==> src/rtl/rob_pkg.sv <==
// Shared ROB-side types and sizing constants for the issue path.
package rob_pkg;

  localparam int unsigned ROB_ENTRIES     = 64;
  localparam int unsigned ROB_PTR_W       = $clog2(ROB_ENTRIES);
  localparam int unsigned UOP_W           = 16;
  localparam int unsigned IQ_DEPTH        = 8;
  localparam int unsigned IQ_MAX_INFLIGHT = 4;

  typedef logic [ROB_PTR_W-1:0] rob_ptr_t;

  // Uop plus the ROB entry it belongs to
  typedef struct packed {
    logic [UOP_W-1:0] uop;
    rob_ptr_t         ptr;
  } rob_issue;

  typedef enum logic [1:0] {
    READY     = 2'd0,
    DONE      = 2'd1,
    EXCEPTION = 2'd2
  } status_t;

endpackage

==> src/rtl/issue_fifo.sv <==
// Circular buffer of issue packets with push/pop and an occupancy count.
// The caller guarantees no push when full and no pop when empty.
module issue_fifo
  import rob_pkg::*;
#(
  parameter int unsigned DEPTH = IQ_DEPTH
) (
  input  logic                   clk,
  input  logic                   rst,
  input  logic                   flush,
  input  logic                   push,
  input  rob_issue               push_data,
  input  logic                   pop,
  output rob_issue               head_data,
  output logic [$clog2(DEPTH):0] count
);

  localparam int unsigned AW = $clog2(DEPTH);

  rob_issue      mem [DEPTH];
  logic [AW-1:0] head;
  logic [AW-1:0] tail;

  assign head_data = mem[head];

  // Storage write at the tail; contents are not cleared by reset or flush
  always_ff @(posedge clk) begin
    if (push) begin
      mem[tail] <= push_data;
    end
  end

  // Pointers wrap naturally because DEPTH is a power of two
  always_ff @(posedge clk) begin
    if (rst || flush) begin
      head  <= '0;
      tail  <= '0;
      count <= '0;
    end else begin
      if (push) tail <= tail + 1'b1;
      if (pop)  head <= head + 1'b1;
      case ({push, pop})
        2'b10:   count <= count + 1'b1;
        2'b01:   count <= count - 1'b1;
        default: ;
      endcase
    end
  end

endmodule

==> src/rtl/issue_queue.sv <==
// Issue queue between the ROB and one functional unit: buffers packets,
// limits dispatched-but-uncompleted uops, and forwards completions.
module issue_queue
  import rob_pkg::*;
#(
  parameter int unsigned IQ_DEPTH     = rob_pkg::IQ_DEPTH,
  parameter int unsigned MAX_INFLIGHT = rob_pkg::IQ_MAX_INFLIGHT
) (
  input  logic                      clk,
  input  logic                      rst,
  input  logic                      flush,
  input  logic                      rob_issue_valid,
  input  rob_issue                  rob_issue_data,
  output logic                      rob_issue_ready,
  output logic                      fu_valid,
  output rob_issue                  fu_data,
  input  logic                      fu_ready,
  input  logic                      fu_done_valid,
  input  logic [ROB_PTR_W-1:0]      fu_done_ptr,
  input  logic                      fu_done_exception,
  output logic                      rob_complete_valid,
  output logic [ROB_PTR_W-1:0]      rob_complete_ptr,
  output status_t                   rob_complete_status,
  output logic [$clog2(IQ_DEPTH):0] occupancy
);

  localparam int unsigned OCC_W = $clog2(IQ_DEPTH) + 1;
  localparam int unsigned IF_W  = $clog2(MAX_INFLIGHT + 1);
  localparam logic [OCC_W-1:0] DEPTH_C = OCC_W'(IQ_DEPTH);
  localparam logic [IF_W-1:0]  MAX_C   = IF_W'(MAX_INFLIGHT);

  logic [IF_W-1:0] inflight;
  logic            enq;
  logic            dispatch;

  assign rob_issue_ready = (occupancy != DEPTH_C) && !flush;
  assign fu_valid        = (occupancy != '0) && (inflight != MAX_C) && !flush;
  assign enq             = rob_issue_valid && rob_issue_ready;
  assign dispatch        = fu_valid && fu_ready;

  issue_fifo #(
    .DEPTH(IQ_DEPTH)
  ) u_fifo (
    .clk      (clk),
    .rst      (rst),
    .flush    (flush),
    .push     (enq),
    .push_data(rob_issue_data),
    .pop      (dispatch),
    .head_data(fu_data),
    .count    (occupancy)
  );

  // Inflight count: dispatch and completion in the same cycle cancel out
  always_ff @(posedge clk) begin
    if (rst || flush) begin
      inflight <= '0;
    end else if (dispatch && !fu_done_valid) begin
      inflight <= inflight + 1'b1;
    end else if (fu_done_valid && !dispatch && (inflight != '0)) begin
      inflight <= inflight - 1'b1;
    end
  end

  // Completion register, forwarded regardless of the inflight count
  always_ff @(posedge clk) begin
    if (rst) begin
      rob_complete_valid  <= 1'b0;
      rob_complete_ptr    <= '0;
      rob_complete_status <= READY;
    end else begin
      rob_complete_valid  <= fu_done_valid && !flush;
      rob_complete_ptr    <= fu_done_ptr;
      rob_complete_status <= fu_done_exception ? EXCEPTION : DONE;
    end
  end

endmodule

==> config.mk <==
export PLATFORM = ihp-sg13g2
export DESIGN_NAME = issue_queue
export DESIGN_NICKNAME = d
export VERILOG_FILES = /design/src/rtl/rob_pkg.sv /design/src/rtl/issue_fifo.sv /design/src/rtl/issue_queue.sv
export SDC_FILE = /design/constraint.sdc
export NUM_CORES = 1
export LEC_CHECK = 0
export BUFFER_PORTS_ARGS = -buffer_cell sg13g2_buf_2
export CORE_MARGIN = 24
export CORE_UTILIZATION = 56
export CTS_BUF_LIST = sg13g2_buf_8
export CTS_CLUSTER_DIAMETER = 120
export DETAILED_ROUTE_END_ITERATION = 10
export GPL_ROUTABILITY_DRIVEN = 0
export PLACE_DENSITY = 0.78
export SYNTH_ARGS = -nofsm -noshare
export SYNTH_HDL_FRONTEND = slang
export SYNTH_HIERARCHICAL = 1
export SYNTH_SLANG_ARGS = --single-unit
==> constraint.sdc <==
create_clock -name clk -period 1.5 [get_ports clk]
set_input_delay 0.225 -clock clk [delete_from_list [all_inputs] [get_ports clk]]
set_output_delay 0.225 -clock clk [all_outputs]
set_load 0.05 [all_outputs]
## Yosys cells after proc, flatten, opt, wreduce, memory -nomap -nowiden

Memory sizes are Yosys's and may differ from the RTL's. A register that Yosys moved wholly into a read port is not among the register bits.
Index checks and enable logic that the tools add are counted.

- Register bits: 22
- RAM bits: 176
- Memories: 1

- Add/subtract/negate cells: 6
- Equality and inequality tests: 4
- Multiplexer cells: 8
- Reduce and logical (&&, ||, !) cells: 17

Memories:

| name | depth | bits a word | read ports | clocked after memory_dff | write ports | RTL line | source |
|---|---|---|---|---|---|---|---|
| u_fifo.mem | 8 | 22 | 1 | 1 | 1 | issue_fifo.sv:20 | `rob_issue mem [DEPTH];` |

Operators with widths:

| kind | count |
|---|---|
| 2-to-1 mux 3 bit | 4 |
| adder 3 x 1 -> 3 bit (second input constant) | 3 |
| logical AND 1 bit | 9 |
| case mux 4 bit (2 select lines) | 1 |
| adder 4 x 1 -> 4 bit (second input constant) | 1 |
| != test 4 bit (second input constant) | 1 |
| nonzero test 2 bit | 2 |
| nonzero test 4 bit | 1 |
| subtractor 4 x 1 -> 4 bit (second input constant) | 1 |
| zero test 1 bit | 3 |
| != test 3 bit (second input constant) | 1 |
| nonzero test 3 bit | 1 |
| subtractor 3 x 1 -> 3 bit (second input constant) | 1 |
| equality test 2 x 1 -> 1 bit (second input constant) | 1 |
| equality test 2 bit (second input constant) | 1 |
| 2-to-1 mux 1 bit | 2 |
| 2-to-1 mux 2 bit | 1 |
| logical OR 1 bit | 1 |

## Depth between registers and ports, before layout

Gate-level depths: netlist of run 1.

- Depth in word-level cells: 9
- Mapped depth: 9
- Depth with buffers taken out: 7

## Cells and area by module

The synthesis of run 1 kept the hierarchy.

Modules (own cells, without submodules):

| module | times used | cells each | area an instance (µm²) |
|---|---|---|---|
| issue_fifo | 1 | 539 | 15794.3 |
| issue_queue | 1 | 54 | 1017.9 |

## Least setup slack after synthesis of run 1

OpenSTA, ideal clock, no wires.

- Kind: register -> register
- From: register u_fifo.count[1]
- To: memory u_fifo/mem[3][10] (netlist bit)
- Arrival: 1.674 ns
- Required time: 1.378 ns
- Path slack: -0.296 ns
- Cell stages (with the launch flop): 9
- Path buffers: 2
- Path through: dfrbpq_1 > nor3_1 > a21oi_1 > and2_1 > buf_16 > nand3_1 > nor2_2 > buf_8 > mux2_1

- Word-level cells in the longest chain between the ends: 5

RTL lines:

| item | RTL line | source |
|---|---|---|
| start: declaration | issue_fifo.sv:15 | `output logic [$clog2(DEPTH):0] count` |
| start signal: assignment | issue_fifo.sv:43 | `2'b10: count <= count + 1'b1;` |
| start signal: assignment | issue_fifo.sv:44 | `2'b01: count <= count - 1'b1;` |
| != test 4 bit | issue_queue.sv:36 | `assign rob_issue_ready = (occupancy != DEPTH_C) && !flush;` |
| logical AND 1 bit | issue_queue.sv:36 |  |
| named net rob_issue_ready | issue_queue.sv:14 | `output logic rob_issue_ready,` |
| logical AND 1 bit | issue_queue.sv:38 | `assign enq = rob_issue_valid && rob_issue_ready;` |
| named net enq | issue_queue.sv:33 | `logic enq;` |
| 2-to-1 mux 1 bit | issue_fifo.sv:28 | `if (push) begin` |
| 2-to-1 mux 1 bit (not written as such) | issue_fifo.sv:29 | `mem[tail] <= push_data;` |
| end: declaration | issue_fifo.sv:20 |  |

The timed path passes the listed nets, and every way through them passes these cells.

==> results of run 1 <==
[sequential cells by signal, summed over array words and instances (netlist names), named ones only]
signal,cells
inflight,3
rob_complete_ptr,6
rob_complete_status,2
rob_complete_valid,1
u_fifo/count,4
u_fifo/head,3
u_fifo/mem,176
u_fifo/tail,3
[cell usage after synthesis (all sizes together)]
master  count
nand3       5
nor2       21
a22oi       1
a21o        1
or2         2
a21oi       7
a221oi      1
nand2b      6
dfrbpq    201
or4         1
nor4        3
and2        3
xnor2       3
o21ai       2
tiehi       2
nand4       1
xor2        7
mux2      199
nor3        3
buf        58
mux4       44
and3        1
nand2       4
nor2b      12
inv         2
nand3b      2
and4        1
[layout make-up]
| class | count | share of cell area (%) |
|---|---|---|
| clock inverter | 2 | 0.120 |
| inverter | 2 | 0.0552 |
| clock buffer | 33 | 3.95 |
| sequential | 201 | 50.0 |
| timing repair buffer | 130 | 7.10 |
| multi-input combinational | 330 | 31.4 |
| tie | 201 | 7.40 |
[layer usage]
metal	vias up	wire (µm)	global-route usage [%]	share of wire, %
Metal5	-	0	0	0
Metal2	2393	15200	18.7	56
Metal3	38	11800	11.8	43
Metal4	0	214	0	0.79
Metal1	2764	-	-	-
[worst min path at each step]
| stage | from | to | cells after the start |
|---|---|---|---|
| 4_1_cts | fu_done_exception | rob_complete_status[0] | 2 |
| 3_5_place_dp | u_fifo/mem[2][20] | u_fifo/mem[2][20] | 1 |
| 6_report | fu_done_exception | rob_complete_status[0] | 2 |
| 5_1_grt | fu_done_exception | rob_complete_status[0] | 2 |
| 2_1_floorplan | rst | rob_complete_ptr[0] | 1 |
| 3_3_place_gp | u_fifo/mem[5][9] | u_fifo/mem[5][9] | 1 |
[critical path, stage by stage (launching register included)]
cell      delay [ns]
dfrbpq_2        0.24
buf_16          0.11
buf_1           0.09
mux4_1          0.25
mux2_2          0.17
buf_8           0.10
[power breakdown]
part           switching [W]  internal, W
Clock                0.00131      0.00163
Combinational       0.000464     0.000411
Sequential          0.000104      0.00763
Total                0.00187      0.00967
[cell families (layout without fill, tap and decap cells)]
logic type / after synthesis / in the layout / share of synthesized area [%]
compound gates: 12 / 12 / 0.712
xor+xnor: 10 / 10 / 0.863
buf+inv: 60 / 167 / 4.57
flops: 201 / 201 / 58.6
mux: 243 / 243 / 31.4
other cells: 2 / 201 / 0.0863
simple gates: 65 / 65 / 3.76
[metrics by stage]
step / utilization, % / total power [W]
floorplan: - / 0.00841
global placement: 63.6 / 0.00861
detailed placement: 63.6 / 0.00864
CTS: 66.6 / 0.0116
global route: 67.1 / 0.0119
finish: 67.1 / 0.0115
[what timing repair did]
| item | in CTS | in global routing |
|---|---|---|
| hold buffers | 0 | 0 |
| gates resized for setup | 14 | 16 |
| setup endpoints to repair | 22 | 22 |
| setup buffers | 0 | 3 |
| gates cloned | 0 | 0 |
==> run summary, run 1 <==
FMAX = 693 MHz
mean post-synth cell area = 28.4 µm²
final period utilization = 96.2%
htree depth = 2
DP Cell Count = 861
pins over their fanout limit = 0
Setup WS pre-CTS = 0.111 ns
Layout area overhead = 17.3%
Power Density = 586 nW/µm²
share of cells above drive strength 1 = 17.2%
most common cell after layout, fill and taps aside = tiehi
vias = 5195
clock buffer depth = 3
clock slew at reported path FFs = 0.03 ns
worst setup path end = fu_data[1]
Final Worst Setup Slack = 0.0576 ns
die width = 221 µm
Reg2Reg Launch Point = u_fifo/count[1]
Tap Count = 0
Synth Cell Area = 16800 µm²
Layout fillers = 1273
initial antenna violation count = 0
min Tclk post-route = 1.44 ns
final setup vio count = 0
Worst VDD drop = 3.95 mV
register area share after synthesis = 58.6%
drt via density = 5.78
fin cells = 899
Rows = 45
sequential cell area = 9850 µm²
remaining global-route overflow = 0
Worst Tran Pin Value = 0.257 ns
post-route design area = 19700 µm²
Synth top area share = 58.6%
area of the multi-input gates = 6190 µm²
die area = 49000 µm²
Hold WC Path Type = in -> reg
clock latency on the worst-skew pair = 0.27 ns
HPWL Detailed = 20.5 mm
Die Y = 221 µm
setup_tns = 0 ns
max-cap violations = 0
Hold Slack = 0.0715 ns
Core ar. = 29400 µm²
largest net degree at the start of global routing = 9
first-pass GRT wire length = 42.3 mm
antenna fix cells = 0
Seq cells post-synth = 201
DR DRC count = 0
Synth cell types = 36
dpl cell area = 18700 µm²
Worst R2R End = u_fifo/mem[3][4]
Req. time, crit path = 1.27 ns
Area contributors post-synth = dfrbpq_1 59%, mux2_1 21%, mux4_1 10%, buf_8 1.8%, buf_1 1.2%
Critical Path Start Type = register
port bufs = 71
vias in the first global route = 6014
average wire per standard cell = 30.3 µm
Hold Violations, Final = 0
CTS root buffer = buf_8
WL final = 27.2 mm
critical path class = reg -> out
Initial DRC Count = 152
commonest cells after routing, fill and taps aside = 201 x tiehi, 198 x mux2_1, 197 x dfrbpq_1
Antenna Nets Post-Route = 0
CTS buffer count = 31
warnings from Yosys = 4
Leakage = 738 nW
Slew Limit Fails = 0
Reg2Reg Depth = 7
Global Route Usage Sum = 7.43%
skew final = 0.00340 ns
CTS tree = built
Critical Path AT = 1.22 ns
critical path endpoint category = primary output
Initial Utilization = 57.2%
r2r setup slk = 0.11 ns
worst-path maximum fanout = 7
clock tree sinks = 201
TritonRoute pass-1 iters = 4
area leader, netlist = dfrbpq_1
outcome = completed
Layout Nets = 932
# IOs = 72
slew margin rel. = 89.8%
Mapped Cells = 593
(Power assumes the default switching activity.)
==> inputs of run 2 (changes only) <==
--- a/config.mk
+++ b/config.mk
@@ -13,6 +13,7 @@
 export DETAILED_ROUTE_END_ITERATION = 10
 export GPL_ROUTABILITY_DRIVEN = 0
 export PLACE_DENSITY = 0.78
+export SETUP_SLACK_MARGIN = 0.5
 export SYNTH_ARGS = -nofsm -noshare
 export SYNTH_HDL_FRONTEND = slang
 export SYNTH_HIERARCHICAL = 1
==> run summary, run 2 (same netlist as run 1, synthesis figures left out) <==
outcome = completed
# IOs = 72
hold depth = 2
Critical Path AT = 1.22 ns
Hold Violations, Final = 0
Global Route Usage Sum = 7.88%
switching power = 0.00195 W
Slew Limit Fails = 0
RSZ-0062 raised after global routing = true
r2r setup slk = 0.12 ns
clock tree sinks = 201
clock latency on the worst-skew pair = 0.27 ns
drt via density = 5.89
slew margin rel. = 92.1%
critical path class = reg -> out
share of cells above drive strength 1 = 27.0%
skew final = 0.00672 ns
first-pass GRT wire length = 44.3 mm
Setup WS pre-CTS = 0.0956 ns
final setup vio count = 0
Worst R2R End = u_fifo/mem[3][15]
Worst Tran Pin Value = 0.199 ns
CP top delay family = multiplexers
Power Density = 537 nW/µm²
Buf/Inv on CP = 3
Reg2Reg Launch Point = u_fifo/count[0]
vias in the first global route = 6131
sw frac = 16.5%
htree depth = 2
clock slew at reported path FFs = 0.04 ns
post-route total power = 0.0118 W
die area = 49000 µm²
port bufs = 71
CTS buffer count = 31
Largest register FFs = 176
remaining global-route overflow = 0
Die Y = 221 µm
Layout Nets = 987
Biggest register = u_fifo/mem
Rows = 45
internal power = 0.00986 W
max-cap violations = 0
pins over their fanout limit = 0
CTS tree = built
DP Cell Count = 857
initial antenna violation count = 0
fin cells = 954
clock power share = 25.1%
HPWL Detailed = 20.1 mm
FMAX = 692 MHz
Comb power frac = 9.4%
vias = 5617
Initial DRC Count = 304
Worst path max stage delay = 0.24 ns
Layout area overhead = 30.8%
Critical Path Start Type = register
Final Worst Setup Slack = 0.0550 ns
critical path, cell by cell = buf_16 > buf_1 > mux4_1 > mux2_2 > buf_8
Metal4 WL = 785 µm
largest net degree at the start of global routing = 9
Flop pwr share = 65.5%
Top Registers = u_fifo/mem x176, rob_complete_ptr x6, u_fifo/count x4
Tap Count = 0
Metal3 WL = 12.5 mm
WL final = 31.3 mm
Initial Utilization = 57.2%
Leakage = 677 nW
most common cell after layout, fill and taps aside = tiehi
Req. time, crit path = 1.27 ns
Antenna Nets Post-Route = 0
commonest cells after routing, fill and taps aside = 201 x tiehi, 195 x dfrbpq_1, 177 x mux2_1
clock buffer depth = 3
antenna fix cells = 0
Reg2Reg Depth = 9
Hold Slack = 0.0937 ns
TritonRoute pass-1 iters = 4
final period utilization = 96.3%
Hold WC Path Type = in -> reg
die width = 221 µm
average wire per standard cell = 32.8 µm
DR DRC count = 0
slowest CP cell = dfrbpq_2
worst setup path end = fu_data[7]
WL Metal2 = 18.0 mm
min Tclk post-route = 1.45 ns
Core ar. = 29400 µm²
CTS root buffer = buf_8
critical path depth = 5
worst-path maximum fanout = 8
Worst VDD drop = 4.14 mV
critical path endpoint category = primary output
[run 2: cell count changes in the layout (fill, tap and decap cells not counted), sizes merged]
cell  before  now
buf      163  218
[run 2: how the worst min path moves through the flow]
stage                                         to         startpoint  slack, ns
after CTS                 rob_complete_status[0]  fu_done_exception       0.07
after global routing      rob_complete_status[0]  fu_done_exception       0.07
after detailed placement       u_fifo/mem[5][16]  u_fifo/mem[5][16]       0.31
after floorplan              rob_complete_ptr[0]                rst       0.28
after global placement         u_fifo/mem[2][13]  u_fifo/mem[2][13]       0.31
final                     rob_complete_status[0]  fu_done_exception       0.09
[run 2: layout make-up]
class                      instances  area (µm²)
clock buffer                      33         778
clock inverter                     2        23.6
fill                            1047        7400
inverter                           2        10.9
multi-input combinational        330        6310
sequential                       201        9860
tie                              201        1460
timing repair buffer             185        3560
[run 2: power by group through the flow]
| stage | Combinational (W) | Sequential, W | Clock [W] |
|---|---|---|---|
| CTS | 0.000949 | 0.00773 | 0.00296 |
| floorplan | 0.000653 | 0.00779 | 0 |
| global placement | 0.000834 | 0.00779 | 0 |
| finish | 0.00111 | 0.00774 | 0.00296 |
| global route | 0.00118 | 0.00775 | 0.00319 |
| detailed placement | 0.000852 | 0.00781 | 0 |
[run 2: what timing repair did]
| action | in CTS | in global routing |
|---|---|---|
| gates resized for setup | 142 | 97 |
| hold buffers | 0 | 0 |
| endpoints found under the setup margin | 211 | 218 |
| setup buffers | 42 | 20 |
| pin swaps | 11 | 15 |
[run 2: through the flow]
stage	setup TNS, ns	area, µm²	util, %
floorplan	0	18500	-
global placement	0	18700	63.8
detailed placement	0	18700	63.8
CTS	0	20800	70.8
global route	-0.0568	22000	74.8
finish	0	22000	74.8
[run 2: routing by layer]
metal / track usage (%) / up-vias / part of all wire, %
Metal5: 0 / - / 0
Metal4: 0.0908 / 0 / 2.5
Metal3: 12.1 / 93 / 40
Metal2: 20.2 / 2636 / 57
Metal1: - / 2888 / -
==> inputs of run 3 (changes only) <==
==> constraint.sdc (replaced) <==
create_clock -name clk -period 1.8 [get_ports clk]
set_input_delay 0.27 -clock clk [delete_from_list [all_inputs] [get_ports clk]]
set_output_delay 0.27 -clock clk [all_outputs]
set_load 0.05 [all_outputs]
==> run summary, run 3 (same netlist as run 1, synthesis figures left out) <==
Initial Utilization = 57.2%
drt via density = 5.69
CTS buffer count = 31
commonest cells after routing, fill and taps aside = 201 x tiehi, 196 x mux2_1, 194 x dfrbpq_1
Largest register FFs = 176
HPWL Detailed = 20.1 mm
clock latency on the worst-skew pair = 0.27 ns
clock tree sinks = 201
WL final = 27.5 mm
Biggest register = u_fifo/mem
Hold WC Path Type = in -> reg
final period utilization = 80.0%
Initial DRC Count = 210
remaining global-route overflow = 0
htree depth = 2
Final Worst Setup Slack = 0.359 ns
# IOs = 72
critical path endpoint category = primary output
Slew Limit Fails = 0
Tap Count = 0
Power Density = 477 nW/µm²
critical path class = reg -> out
average wire per standard cell = 29.9 µm
most common cell after layout, fill and taps aside = tiehi
RSZ-0062 raised after global routing = true
area of the multi-input gates = 6230 µm²
initial antenna violation count = 0
min Tclk post-route = 1.44 ns
skew final = 0.00753 ns
worst-path maximum fanout = 8
post-route total power = 0.00968 W
Rows = 45
Layout fillers = 1184
Leakage = 727 nW
CTS root buffer = buf_8
clock buffer depth = 3
Global Route Usage Sum = 7.42%
final setup vio count = 0
vias = 5238
setup_tns = 0 ns
Req. time, crit path = 1.53 ns
Layout Nets = 953
Hold Violations, Final = 0
antenna fix cells = 0
pins over their fanout limit = 0
first-pass GRT wire length = 42.1 mm
port bufs = 71
slew margin rel. = 92.7%
share of cells above drive strength 1 = 20.2%
die width = 221 µm
Critical Path Start Type = register
slowest CP cell = mux4_1
vias in the first global route = 5842
Setup WS pre-CTS = 0.208 ns
Worst Tran Pin Value = 0.184 ns
Worst path max stage delay = 0.24 ns
TritonRoute pass-1 iters = 4
FMAX = 694 MHz
sequential cell area = 9860 µm²
die area = 49000 µm²
critical path, cell by cell = buf_8 > buf_16 > mux4_1 > mux2_1 > buf_4
Core ar. = 29400 µm²
Antenna Nets Post-Route = 0
max-cap violations = 0
Die Y = 221 µm
outcome = completed
Critical Path AT = 1.17 ns
Layout area overhead = 20.6%
largest net degree at the start of global routing = 9
cts hold-fix bufs = 0
clock slew at reported path FFs = 0.03 ns
Top Registers = u_fifo/mem x176, rob_complete_ptr x6, u_fifo/count x4
CTS tree = built
DR DRC count = 0
Worst VDD drop = 5.18 mV
run 3: path summary, 6_finish.rpt:
| check | start | end | slack [ns] | cells after the start |
|---|---|---|---|---|
| max | register | fu_data[3] | 0.36 | 5 |
| min | fu_done_exception | rob_complete_status[0] | 0.12 | 2 |
| max reg2reg | u_fifo/count[0] | u_fifo/mem[6][7] | 0.52 | 9 |
| min reg2reg | u_fifo/mem[3][1] | u_fifo/mem[3][1] | 0.32 | 1 |
run 3: layout make-up:
type / count / area share (%)
sequential: 201 / 48.6
inverter: 2 / 0.0537
clock buffer: 33 / 3.84
timing repair buffer: 151 / 9.46
clock inverter: 2 / 0.116
multi-input combinational: 330 / 30.7
tie: 201 / 7.19
run 3: critical path: cells and delay by family, from the launching register on:
family	cells	cell delay [ns]
muxes	2	0.38
buffers and inverters	3	0.33
DFF	1	0.20
run 3: where the power goes:
part / switching, W / internal (W) / total (W)
clock network: 0.00109 / 0.00136 / 0.00246
registers: 0.0000878 / 0.00636 / 0.00645
logic: 0.000389 / 0.000384 / 0.000773
total: 0.00157 / 0.00810 / 0.00968
run 3: metal layers:
layer	up-vias	global-route usage (%)	routed length, µm
Metal5	-	0	0
Metal1	2805	-	-
Metal4	0	0	336
Metal2	2379	18.8	15300
Metal3	54	11.7	11900
run 3: stage by stage:
stage               cells  cell area, µm²  hold slack (ns)  util (%)
floorplan             792           18300            0.299         -
global placement      854           18600            0.308      63.3
detailed placement    854           18600            0.310      63.3
CTS                   901           20000            0.109      68.0
global route          920           20300            0.100      69.0
finish                920           20300            0.118      69.0
run 3: repair_timing:
| item | CTS | global route |
|---|---|---|
| setup buffers | 12 | 19 |
| gates resized for setup | 82 | 25 |
| endpoints found under the hold margin | 0 | 0 |
| endpoints found under the setup margin | 170 | 172 |
| pin swaps | 3 | 10 |
